File: config.mk
export PLATFORM = ihp-sg13g2
export DESIGN_NAME = pipe_stage_reg
export DESIGN_NICKNAME = d
export VERILOG_FILES = /design/src/rtl/pipe_pkg.sv /design/src/rtl/pipe_skid_buf.sv /design/src/rtl/pipe_stage_reg.sv
export SDC_FILE = /design/constraint.sdc
export NUM_CORES = 1
export LEC_CHECK = 0
export CAP_MARGIN = 5
export CORE_AREA = 20 20 230 233
export CTS_CLUSTER_DIAMETER = 60
export CTS_CLUSTER_SIZE = 6
export DETAILED_ROUTE_END_ITERATION = 10
export DIE_AREA = 0 0 250 253
export DONT_BUFFER_PORTS = 1
export GPL_TIMING_DRIVEN = 0
export PLACE_DENSITY = 0.6
export RECOVER_POWER = 25
export REMOVE_ABC_BUFFERS = 1
export SETUP_SLACK_MARGIN = 0.5
export SYNTH_ARGS = -nofsm -noshare
export SYNTH_HDL_FRONTEND = slang
export SYNTH_SLANG_ARGS = --single-unit
File: constraint.sdc
create_clock -name clk -period 1.4 [get_ports clk]
set_input_delay 0.07 -clock clk [delete_from_list [all_inputs] [get_ports clk]]
set_output_delay 0.07 -clock clk [all_outputs]
set_load 0.03 [all_outputs]
File: src/rtl/pipe_pkg.sv
// Shared pipeline definitions: exception code width, default exception vector,
// MIPS-style ExcCode constants and the exception-merge helper.
package pipe_pkg;

  localparam int EXC_W = 4;
  localparam logic [31:0] EXC_VECTOR_DEF = 32'h0000_4180;

  typedef enum logic [EXC_W-1:0] {
    EXC_INT  = 4'd0,
    EXC_ADEL = 4'd4,
    EXC_ADES = 4'd5,
    EXC_RI   = 4'd10,
    EXC_OV   = 4'd12
  } exc_code_e;

  // An exception inherited from an earlier stage always outranks one found here.
  function automatic logic [EXC_W-1:0] merge_exc(input logic [EXC_W-1:0] exc_old,
                                                 input logic [EXC_W-1:0] exc_new);
    logic [EXC_W-1:0] res;
    if (exc_old != 4'd0) begin
      res = exc_old;
    end else begin
      res = exc_new;
    end
    return res;
  endfunction

endpackage

File: src/rtl/pipe_skid_buf.sv
// Ready/valid storage of 1 entry (combinational ready) or 2 entries (registered
// ready, head entry always drives the output). clr empties it synchronously.
module pipe_skid_buf #(
  parameter int WIDTH = 8,
  parameter int DEPTH = 1
) (
  input  logic             clk,
  input  logic             rst_n,
  input  logic             clr,
  input  logic             push_valid,
  output logic             push_ready,
  input  logic [WIDTH-1:0] push_data,
  output logic             pop_valid,
  input  logic             pop_ready,
  output logic [WIDTH-1:0] pop_data
);

  generate
    if (DEPTH == 1) begin : g_single
      logic [WIDTH-1:0] head_q, head_d;
      logic             head_vld_q, head_vld_d;
      logic             push_s, pop_s;

      assign push_ready = !head_vld_q | pop_ready;
      assign pop_valid  = head_vld_q;
      assign pop_data   = head_q;

      always_comb begin
        head_d     = head_q;
        head_vld_d = head_vld_q;
        push_s     = push_valid & push_ready;
        pop_s      = head_vld_q & pop_ready;
        if (clr) begin
          head_vld_d = 1'b0;
        end else if (push_s) begin
          head_d     = push_data;
          head_vld_d = 1'b1;
        end else if (pop_s) begin
          head_vld_d = 1'b0;
        end else begin
          head_vld_d = head_vld_q;
        end
      end

      always_ff @(posedge clk or negedge rst_n) begin
        if (!rst_n) begin
          head_q     <= {WIDTH{1'b0}};
          head_vld_q <= 1'b0;
        end else begin
          head_q     <= head_d;
          head_vld_q <= head_vld_d;
        end
      end
    end else begin : g_skid
      logic [WIDTH-1:0] head_q, head_d, tail_q, tail_d;
      logic             head_vld_q, head_vld_d, tail_vld_q, tail_vld_d;
      logic             rdy_q, rdy_d;
      logic             push_s, pop_s;

      assign push_ready = rdy_q;
      assign pop_valid  = head_vld_q;
      assign pop_data   = head_q;

      // Tail only fills when the head is stalled; it refills the head on pop.
      always_comb begin
        head_d     = head_q;
        head_vld_d = head_vld_q;
        tail_d     = tail_q;
        tail_vld_d = tail_vld_q;
        push_s     = push_valid & rdy_q;
        pop_s      = head_vld_q & pop_ready;
        if (clr) begin
          head_vld_d = 1'b0;
          tail_vld_d = 1'b0;
        end else if (!head_vld_q) begin
          if (push_s) begin
            head_d     = push_data;
            head_vld_d = 1'b1;
          end else begin
            head_vld_d = 1'b0;
          end
        end else if (!tail_vld_q) begin
          if (push_s && pop_s) begin
            head_d = push_data;
          end else if (push_s) begin
            tail_d     = push_data;
            tail_vld_d = 1'b1;
          end else if (pop_s) begin
            head_vld_d = 1'b0;
          end else begin
            head_vld_d = head_vld_q;
          end
        end else begin
          if (pop_s) begin
            head_d     = tail_q;
            tail_vld_d = 1'b0;
          end else begin
            tail_vld_d = tail_vld_q;
          end
        end
        rdy_d = !(head_vld_d & tail_vld_d);
      end

      always_ff @(posedge clk or negedge rst_n) begin
        if (!rst_n) begin
          head_q     <= {WIDTH{1'b0}};
          tail_q     <= {WIDTH{1'b0}};
          head_vld_q <= 1'b0;
          tail_vld_q <= 1'b0;
          rdy_q      <= 1'b1;
        end else begin
          head_q     <= head_d;
          tail_q     <= tail_d;
          head_vld_q <= head_vld_d;
          tail_vld_q <= tail_vld_d;
          rdy_q      <= rdy_d;
        end
      end
    end
  endgenerate

endmodule

File: src/rtl/pipe_stage_reg.sv
// Pipeline stage register with flush/exception bubbles that keep EPC/BD valid.
// Define PIPE_STAGE_SKID_EN for a 2-entry skid buffer with registered in_ready.
module pipe_stage_reg
  import pipe_pkg::*;
#(
  parameter int          DATA_W     = 136,
  parameter int          PC_W       = 32,
  parameter logic [31:0] EXC_VECTOR = EXC_VECTOR_DEF
) (
  input  logic              clk,
  input  logic              reset,
  input  logic              in_valid,
  output logic              in_ready,
  input  logic [DATA_W-1:0] in_data,
  input  logic [PC_W-1:0]   in_pc,
  input  logic              in_bd,
  input  logic [EXC_W-1:0]  in_exc_old,
  input  logic [EXC_W-1:0]  in_exc_new,
  output logic              out_valid,
  input  logic              out_ready,
  output logic [DATA_W-1:0] out_data,
  output logic [PC_W-1:0]   out_pc,
  output logic              out_bd,
  output logic [EXC_W-1:0]  out_exc,
  input  logic              flush,
  input  logic              req
);

`ifdef PIPE_STAGE_SKID_EN
  localparam int DEPTH = 2;
`else
  localparam int DEPTH = 1;
`endif

  localparam int PAY_W = DATA_W + EXC_W + PC_W + 1;

  logic             live_q;
  logic             kill_s;
  logic             buf_ready_s, buf_valid_s;
  logic [PAY_W-1:0] push_data_s, buf_data_s;
  logic [PC_W-1:0]  bub_pc_q, bub_pc_d;
  logic             bub_bd_q, bub_bd_d;

  assign kill_s      = req | flush;
  assign in_ready    = live_q & buf_ready_s & ~kill_s;
  assign push_data_s = {in_data, merge_exc(in_exc_old, in_exc_new), in_pc, in_bd};

  pipe_skid_buf #(
    .WIDTH(PAY_W),
    .DEPTH(DEPTH)
  ) u_buf (
    .clk       (clk),
    .rst_n     (reset),
    .clr       (kill_s),
    .push_valid(in_valid & live_q & ~kill_s),
    .push_ready(buf_ready_s),
    .push_data (push_data_s),
    .pop_valid (buf_valid_s),
    .pop_ready (out_ready),
    .pop_data  (buf_data_s)
  );

  // Bubble PC/BD tracks upstream whenever nothing valid is presented, so an
  // exception taken on a bubble still reports the correct EPC and BD.
  always_comb begin
    bub_pc_d = bub_pc_q;
    bub_bd_d = bub_bd_q;
    if (req) begin
      bub_pc_d = PC_W'(EXC_VECTOR);
      bub_bd_d = 1'b0;
    end else if (flush || !buf_valid_s) begin
      bub_pc_d = in_pc;
      bub_bd_d = in_bd;
    end else begin
      bub_pc_d = bub_pc_q;
      bub_bd_d = bub_bd_q;
    end
  end

  always_ff @(posedge clk or negedge reset) begin
    if (!reset) begin
      live_q   <= 1'b0;
      bub_pc_q <= {PC_W{1'b0}};
      bub_bd_q <= 1'b0;
    end else begin
      live_q   <= 1'b1;
      bub_pc_q <= bub_pc_d;
      bub_bd_q <= bub_bd_d;
    end
  end

  always_comb begin
    out_valid = buf_valid_s;
    if (buf_valid_s) begin
      out_data = buf_data_s[PAY_W-1 -: DATA_W];
      out_exc  = buf_data_s[PC_W+EXC_W -: EXC_W];
      out_pc   = buf_data_s[PC_W:1];
      out_bd   = buf_data_s[0];
    end else begin
      out_data = {DATA_W{1'b0}};
      out_exc  = {EXC_W{1'b0}};
      out_pc   = bub_pc_q;
      out_bd   = bub_bd_q;
    end
  end

endmodule

==> impl_metrics.toml, run 1 <==
[status]
outcome = "finished, violations left"
violations = "hold timing, fanout limit"

[global_route]
track_usage_pct = 8.32
grt_pass1_vias = 6815
top_usage_layer = "Metal2"
grtUsagemetal3_pct = 12.2
grt_overflow_total = 0
grtUsagemetal2_pct = 21.6
grt_use_metal4_pct = 0.462
antenna_found_initial = 0
grt_pass1_wl_um = 59100
grt_start_max_net_pins = 209

[critical_path]
crit_path_cell_trace = "buf_8, buf_16, buf_16, nand2b_1, and4_1, buf_8, buf_16, buf_16, buf_16, buf_16, mux2_1"
cp.required_ns = 1.57
path_max_fanout = 5
critPathLaunchType = "flip-flop"
crit_top_cell = "buf_16"
cp_slowest_cell = "dfrbpq_2"
arrival_ns = 1.57
slowest_delay_ns = 0.20
crit_type = "flip-flop to flip-flop"
ff2ff_path_depth = 11
cp-end-kind = "flip-flop"

[clock_network]
cts_tree = "done"
clk_latency_ns = 0.30
clock_sinks = 208
cts_buffer_depth = 3
path_clk_slew_ns = 0.02
cts_buffers = 46
htree_levels = 3
cts_root_buffer = "buf_8"

[timing]
period_needed_ns = 1.40
fmax_mhz = 716
fin_skew_ns = 0.0137
fin_setup_tns_ns = 0
hold_violations = 134
drv_fanout = 1
finalSetupViolations = 0
hold_ws_ns = -0.0958
slew_headroom_pct = 85.1
maxSlewViolCount = 0
layout_setup_ws_ns = 0.00313
rsz0062_at_grt = "true"
tightest_slew_ns = 0.374
finalCritPeriodShare_pct = 99.8

[power_and_ir_drop]
sw_frac_of_total_pct = 16.9
power.density_nw_per_um2 = 720
p_leak_nw = 1480
p_seq_share_pct = 53.4
power.internal_w = 0.0154
clkPwrFrac_pct = 36.6
p_switching_w = 0.00314
combPwrFrac_pct = 10.0
vdd_drop_max_v = 0.00593
p_total_w = 0.0186

[floorplan]
rows = 55
core_area_um2 = 43600
die_area_um2 = 63300
ios = 358
start_util_pct = 39.9
die_h_um = 253
taps = 0
fp.dieW_um = 250

[logic_synthesis]
synthTopCellsByCount = "239 x mux2_1, 208 x dfrbpq_1, 140 x and2_1"
netlist_area_um2 = 17400
synth_mux_area_share_pct = 24.9
syn_inst = 686
yosysTopAreaCellShare_pct = 58.6
yosysUniqueCellTypes = 19
ys_seq_area_share_pct = 58.6
post-synth-top-count-cell = "mux2_1"
avgSynthCellArea_um2 = 25.4
synth_top_flop_cell = "dfrbpq_1"
yosysTopAreaCell = "dfrbpq_1"
yosys.area_share.simple_pct = 9.69
synth.ff_latch_count = 208
synth_xor_area_share_pct = 0
synth_compound_area_share_pct = 0.344
yosysWarnings = 1
synth_area_leaders = "dfrbpq_1 59%, mux2_1 25%, and2_1 7.3%, buf_16 5.0%, nor2b_1 1.8%"
synth_comb_area_leader = "multiplexers"

[place]
io_buffers = 0
pre_cts_slack_ns = -1.21
placedCellCount = 706
gp_congestion = 0.606
place_hpwl_um = 28200

[drt]
dr.pass1.iters = 4
routed-via-count = 6595
dr.first_iter.drc_count = 304
wl_per_cell_um = 43.3
drc = 0
antenna_left = 0
vias_per_cell = 6.38
wirelength_um = 44700

[layout]
fin_cells = 1034
area_growth_pct = 48.1
nNetsFinal = 1210
antennaDiodeCount = 0
drive_gt1_share_pct = 26.3
final_core_util_pct = 59.1

[job]
max_cap_viol_count = 0

[hold_path]
hold_class = "input port to asynchronous set/reset pin"
==> worst paths after layout <==
| check | slack, ns | start | to |
|---|---|---|---|
| setup reg to reg | 0.003 | u_buf.pop_valid | u_buf.pop_data[74] |
| setup / recovery | 0.003 | u_buf.pop_valid | u_buf.pop_data[74] |
| max in group asynchronous | 0.76 | reset | u_buf.pop_data[41] |
| min in group clk | 0.05 | in_exc_old[2] | u_buf.pop_data[36] |
| hold reg to reg | 0.31 | u_buf.pop_data[55] | u_buf.pop_data[55] |
| hold / removal | -0.1 | reset | u_buf.pop_data[163] |
==> what timing repair did <==
item	CTS	global route
setup buffers	31	31
resized for setup	236	167
hold endpoints to repair	215	52
hold buffers	159	52
setup endpoints to repair	382	381
pin swaps	6	8
==> registers in the layout (all words and copies together) (netlist names) <==
name	count
u_buf.pop_data	173
u_buf.pop_valid	1
live_q	1
bub_pc_q	32
bub_bd_q	1
==> metrics by stage <==
| step | instance area [µm²] | hold slack (ns) |
|---|---|---|
| after detailed placement | 16800 | 0.158 |
| after CTS | 23300 | -0.136 |
| after global placement | 16300 | 0.162 |
| after global routing | 25800 | 0.0143 |
| after floorplan | 16300 | 0.151 |
| final | 25800 | -0.0958 |
==> critical path, delay by kind of cell (launching register included) <==
| family | cells | cell delay [ns] |
|---|---|---|
| muxes | 1 | 0.18 |
| and+or+nand+nor | 2 | 0.24 |
| DFF | 1 | 0.20 |
| buffers and inverters | 8 | 0.65 |
==> power groups by stage <==
stage / clock, W / combinational (W) / sequential (W)
after global placement: 0 / 0.00127 / 0.00988
after CTS: 0.00681 / 0.00158 / 0.00987
final: 0.00679 / 0.00185 / 0.00991
after detailed placement: 0 / 0.00117 / 0.00989
after global routing: 0.00707 / 0.00196 / 0.0100
after floorplan: 0 / 0.00110 / 0.00977
==> layout by cell type (no fill, tap or decap), types with 2 or more instances in the layout <==
| cell type | n |
|---|---|
| and2_1 | 59 |
| a21o_1 | 4 |
| buf_4 | 3 |
| buf_2 | 5 |
| inv_1 | 2 |
| mux2_2 | 30 |
| nor2_1 | 2 |
| dlygate4sd3_1 | 211 |
| and2_2 | 81 |
| buf_16 | 95 |
| nor2b_1 | 34 |
| dfrbpq_1 | 207 |
| or2_1 | 3 |
| buf_1 | 26 |
| mux2_1 | 209 |
| buf_8 | 52 |
==> layout make-up <==
cell class / count / area (µm²)
clock inverters: 4 / 29.0
flip-flops and latches: 208 / 10200
multi-input cells: 429 / 6290
tie cells: 1 / 7.26
clock buffers: 51 / 2070
repair buffers: 341 / 7190
fillers: 1882 / 17800
==> logic make-up after synthesis <==
logic type             count (synthesis)
DFF                                  208
buffers and inverters                 48
AOI/OAI and AO/OA                      5
other                                  1
and+or+nand+nor                      185
muxes                                239
==> layer usage <==
layer	wire [µm]	part of all wire [%]	up-vias
Metal5	0	0	-
Metal4	1220	2.7	0
Metal3	17900	40	148
Metal2	25600	57	3247
Metal1	-	-	3200
Note: power is estimated with default switching activity, not from simulation.
==> run 2, diff against run 1 <==
Clock period 1.4 ns to 1.75 ns, I/O delays scaled along.
==> run 2 against run 1 <==
  * The flow finishes with violations (hold timing)
  * Clock power shrank 20%
  * Clock skew shrank 0.0068 ns
  * Largest cell class unchanged
  * Die area is the same
  * Critical path type unchanged
  * Sequential power shrank 20%
  * Critical endpoint is now u_buf.pop_data[157]
  * Total power shrank 20%
==> impl_metrics.toml, run 2 (synthesis results as in run 1) <==
[timing]
fin_skew_ns = 0.00687
maxSlewViolCount = 0
finalCritPeriodShare_pct = 79.5
rsz0062_at_grt = "true"
drv_fanout = 0
tightest_slew_ns = 0.268
finalSetupViolations = 0
fmax_mhz = 719
slew_headroom_pct = 89.3
hold_ws_ns = -0.0780
layout_setup_ws_ns = 0.359
hold_violations = 59
period_needed_ns = 1.39

[power_and_ir_drop]
p_leak_nw = 1510
vdd_drop_max_v = 0.00446
power.density_nw_per_um2 = 596

[place]
place_area_um2 = 16800
place_hpwl_um = 28200
pre_cts_slack_ns = -0.856
gp_congestion = 0.606
io_buffers = 0

[critical_path]
critPathLaunchType = "flip-flop"
cp.required_ns = 1.92
slowest_delay_ns = 0.20
crit_type = "flip-flop to flip-flop"
path_max_fanout = 8
cp_slowest_cell = "dfrbpq_2"
crit_top_cell = "buf_16"
path_delay_family = "buffers and inverters"
crit_path_cell_trace = "buf_8, buf_16, buf_16, nand2b_1, and4_1, buf_8, buf_8, buf_16, buf_16, buf_16, mux2_1"
cp-end-kind = "flip-flop"
cp_num_buf_inv = 8
arrival_ns = 1.56

[floorplan]
rows = 55
ios = 358
core_area_um2 = 43600
die_h_um = 253
die_area_um2 = 63300
start_util_pct = 39.9
fp.dieW_um = 250
taps = 0

[clock_network]
cts_buffer_depth = 3
htree_levels = 3
clk_latency_ns = 0.30
cts_buffers = 46
clock_sinks = 208
cts_tree = "done"
path_clk_slew_ns = 0.03
cts_root_buffer = "buf_8"

[layout]
nNetsFinal = 1191
multiInputGateArea_um2 = 6260
drive_gt1_share_pct = 24.1
final_cell_mix = "217 x mux2_1, 210 x dlygate4sd3_1, 207 x dfrbpq_1"
fin_area_um2 = 24700
final-seq-area_um2 = 10200
largest_reg_flops = 173
final_common_cell = "mux2_1"
area_growth_pct = 42.2
final_core_util_pct = 56.8
fillers = 1955
antennaDiodeCount = 0

[drt]
wl_per_cell_um = 43.1
antenna_left = 0
drc = 0
dr.pass1.iters = 4
routed-via-count = 6539
vias_per_cell = 6.44
dr.first_iter.drc_count = 390
dr_wl_metal4_um = 1080
dr_wl_metal3_um = 17900
wl_metal2_um = 24800
wirelength_um = 43800

[global_route]
antenna_found_initial = 0
track_usage_pct = 8.23
grt_start_max_net_pins = 209
grt_pass1_vias = 6762
grt_pass1_wl_um = 58500
grt_overflow_total = 0

[status]
outcome = "finished, violations left"
violations = "hold timing"

[job]
max_cap_viol_count = 0

[hold_path]
hold_class = "input port to asynchronous set/reset pin"
[run 2: cell count changes in the layout (fill, tap and decap cells not counted)]
cell           previous run  this run
nand2_1                   0         1
dlygate4sd3_1           211       210
mux2_1                  209       217
buf_2                     5         6
buf_16                   95        71
and2_2                   81        78
buf_4                     3        11
buf_1                    26        23
and2_1                   59        62
nand2_2                   1         0
mux2_2                   30        22
[run 2: layout make-up]
type,count,share of cell area (%)
Tie cell,1,0.0293
Sequential cell,208,41.2
Clock inverter,4,0.117
Timing Repair Buffer,322,25.0
Clock buffer,51,8.38
Multi-Input combinational cell,429,25.3
[run 2: layer usage]
layer	GRT usage, %	vias to the layer above	share of wire [%]
Metal2	21.5	3231	57
Metal5	0	-	0.0069
Metal1	-	3158	-
Metal3	12.2	148	41
Metal4	0.143	2	2.5
[run 2: worst reg2reg max path: cells and delay by family (launching register included)]
kind | cells | stage delay, ns
AND/OR/NAND/NOR | 2 | 0.23
flip-flops | 1 | 0.20
multiplexers | 1 | 0.18
buffers and inverters | 8 | 0.65
[run 2: repair_timing]
item	4_1_cts	5_1_grt
setup buffers	22	22
pin swaps	8	9
hold buffers	157	53
hold endpoints to repair	213	51
gates resized for setup	261	70
setup endpoints to repair	376	319
[run 2: worst paths after layout]
kind,endpoint,startpoint,slack [ns],cells after the start
worst max-delay path,u_buf.pop_data[157],u_buf.pop_valid,0.36,11
worst min-delay path,u_buf.pop_data[163],reset,-0.08,0
worst max register to register,u_buf.pop_data[157],u_buf.pop_valid,0.36,11
worst min register to register,u_buf.pop_data[170],u_buf.pop_data[170],0.31,1
max in group asynchronous,u_buf.pop_data[138],reset,1.24,1
min in group clk,u_buf.pop_data[36],in_exc_old[2],0.07,3
[run 2: stage by stage]
| step | cells | setup TNS (ns) | total power (W) |
|---|---|---|---|
| after floorplan | 638 | -701.75 | 0.00870 |
| after global placement | 638 | -1197.87 | 0.00892 |
| after detailed placement | 706 | -99.04 | 0.00885 |
| after CTS | 940 | 0 | 0.0146 |
| after global routing | 1015 | 0 | 0.0151 |
| final | 1015 | 0 | 0.0148 |
[run 2: power by group]
| part | switching (W) | internal [W] | total, W |
|---|---|---|---|
| logic | 0.000489 | 0.000925 | 0.00141 |
| clock network | 0.00165 | 0.00377 | 0.00542 |
| registers | 0.000335 | 0.00758 | 0.00792 |
==> run 3, diff against run 2 <==
Settings changed: PLACE_DENSITY 0.6 to 0.62.
Clock period 1.75 ns to 1.1 ns, I/O delays scaled along.
==> run 3 against run 2 <==
  * The run ends with hold timing, setup timing unresolved
  * Clock-buffer cell count down 1
  * Hold slack worse by 0.046 ns
  * Clock power up 57%
  * Largest cell class unchanged
  * Highest routed layer is now Metal4
==> impl_metrics.toml, run 3 (synthesis results as in run 1) <==
[status]
outcome = "finished, violations left"
violations = "hold timing, setup timing"

[timing]
finalCritPeriodShare_pct = 130
fmax_mhz = 699
tightest_slew_ns = 0.181
fin_setup_tns_ns = -58.99
slew_headroom_pct = 92.8
rsz0062_at_grt = "true"
maxSlewViolCount = 0
hold_violations = 241
layout_setup_ws_ns = -0.331
hold_ws_ns = -0.124
period_needed_ns = 1.43
drv_fanout = 0
finalSetupViolations = 367
fin_skew_ns = 0.0122

[layout]
final_cell_mix = "207 x dfrbpq_1, 206 x mux2_1, 176 x dlygate4sd3_1"
multiInputGateArea_um2 = 6400
fillers = 1876
final-seq-area_um2 = 10200
antennaDiodeCount = 0
final_common_cell = "dfrbpq_1"
area_growth_pct = 46.1
fin_cells = 984
drive_gt1_share_pct = 34.0
largest_reg_flops = 173
final_core_util_pct = 58.3
nNetsFinal = 1162

[drt]
vias_per_cell = 6.58
dr.first_iter.drc_count = 367
antenna_left = 0
wirelength_um = 43400
drc = 0
routed-via-count = 6479
dr.pass1.iters = 4
wl_per_cell_um = 44.1

[critical_path]
cp-end-kind = "flip-flop"
cp.required_ns = 1.27
arrival_ns = 1.60
crit_top_cell = "buf_16"
slowest_delay_ns = 0.24
critPathLaunchType = "flip-flop"
crit_type = "flip-flop to flip-flop"
cp_slowest_cell = "and4_2"
crit_path_cell_trace = "buf_8, buf_16, buf_16, nand2b_1, and4_2, buf_8, buf_16, buf_16, buf_16, buf_16, mux2_1"
path_max_fanout = 8

[floorplan]
die_h_um = 253
core_area_um2 = 43600
rows = 55
ios = 358
start_util_pct = 39.9
taps = 0
die_area_um2 = 63300
fp.dieW_um = 250

[global_route]
track_usage_pct = 8.48
grt_pass1_vias = 6945
grt_start_max_net_pins = 209
grt_pass1_wl_um = 60000
antenna_found_initial = 0
grt_overflow_total = 0

[clock_network]
cts_tree = "done"
cts_buffers = 45
cts_buffer_depth = 3
cts_root_buffer = "buf_8"
clock_sinks = 208
htree_levels = 3
path_clk_slew_ns = 0.02
clk_latency_ns = 0.30

[place]
place_hpwl_um = 27900
placedCellCount = 706
gp_congestion = 0.602
io_buffers = 0

[power_and_ir_drop]
p_total_w = 0.0234
p_leak_nw = 1510
vdd_drop_max_v = 0.00799
power.density_nw_per_um2 = 921

[job]
max_cap_viol_count = 0

[hold_path]
hold_class = "input port to asynchronous set/reset pin"
==> run 3: path summary, 6_finish.rpt <==
path	from	to	slack, ns	cells after the start
worst max-delay path	u_buf.pop_valid	u_buf.pop_data[126]	-0.33	11
worst min-delay path	reset	u_buf.pop_data[147]	-0.12	0
worst max register to register	u_buf.pop_valid	u_buf.pop_data[126]	-0.33	11
worst min register to register	u_buf.pop_data[81]	u_buf.pop_data[81]	0.31	1
max in group asynchronous	reset	u_buf.pop_data[4]	1.09	0
min in group clk	req	bub_pc_q[11]	-0.08	2
==> run 3: layout make-up <==
class / instances / share of cell area, %
sequential: 208 / 40.1
timing repair buffer: 294 / 26.6
multi-input combinational: 429 / 25.2
clock buffer: 50 / 8.07
clock inverter: 2 / 0.0642
tie: 1 / 0.0286
==> run 3: worst max-delay path, delay by kind of cell, from the launching register on <==
family | cells | cell delay, ns
multiplexers | 1 | 0.17
buffers and inverters | 8 | 0.63
flip-flops | 1 | 0.20
AND/OR/NAND/NOR | 2 | 0.29
==> run 3: routing by layer <==
| layer | GRT usage (%) | wire length [µm] |
|---|---|---|
| Metal3 | 12.3 | 17600 |
| Metal5 | 0 | 0 |
| Metal2 | 22.3 | 24400 |
| Metal4 | 0.380 | 1410 |
==> run 3: power breakdown <==
part           switching, W  internal, W
sequential         0.000543       0.0121
clock               0.00256      0.00593
combinational      0.000786      0.00152
total               0.00389       0.0195
==> run 3: timing repair <==
item,4_1_cts,5_1_grt
endpoints found under the setup margin,382,382
hold buffers,160,16
setup buffers,37,13
pin swaps,16,2
resized for setup,446,25
gates cloned,0,0
hold endpoints to repair,239,80
==> run 3: per-stage QoR <==
stage	setup WS (ns)	hold WS, ns	instance area, µm²
after floorplan	-3.82	0.136	16300
after detailed placement	-1.59	0.147	16800
after CTS	-0.275	-0.154	24700
final	-0.331	-0.124	25400
after global routing	-0.385	-0.101	25400
after global placement	-5.37	0.142	16300
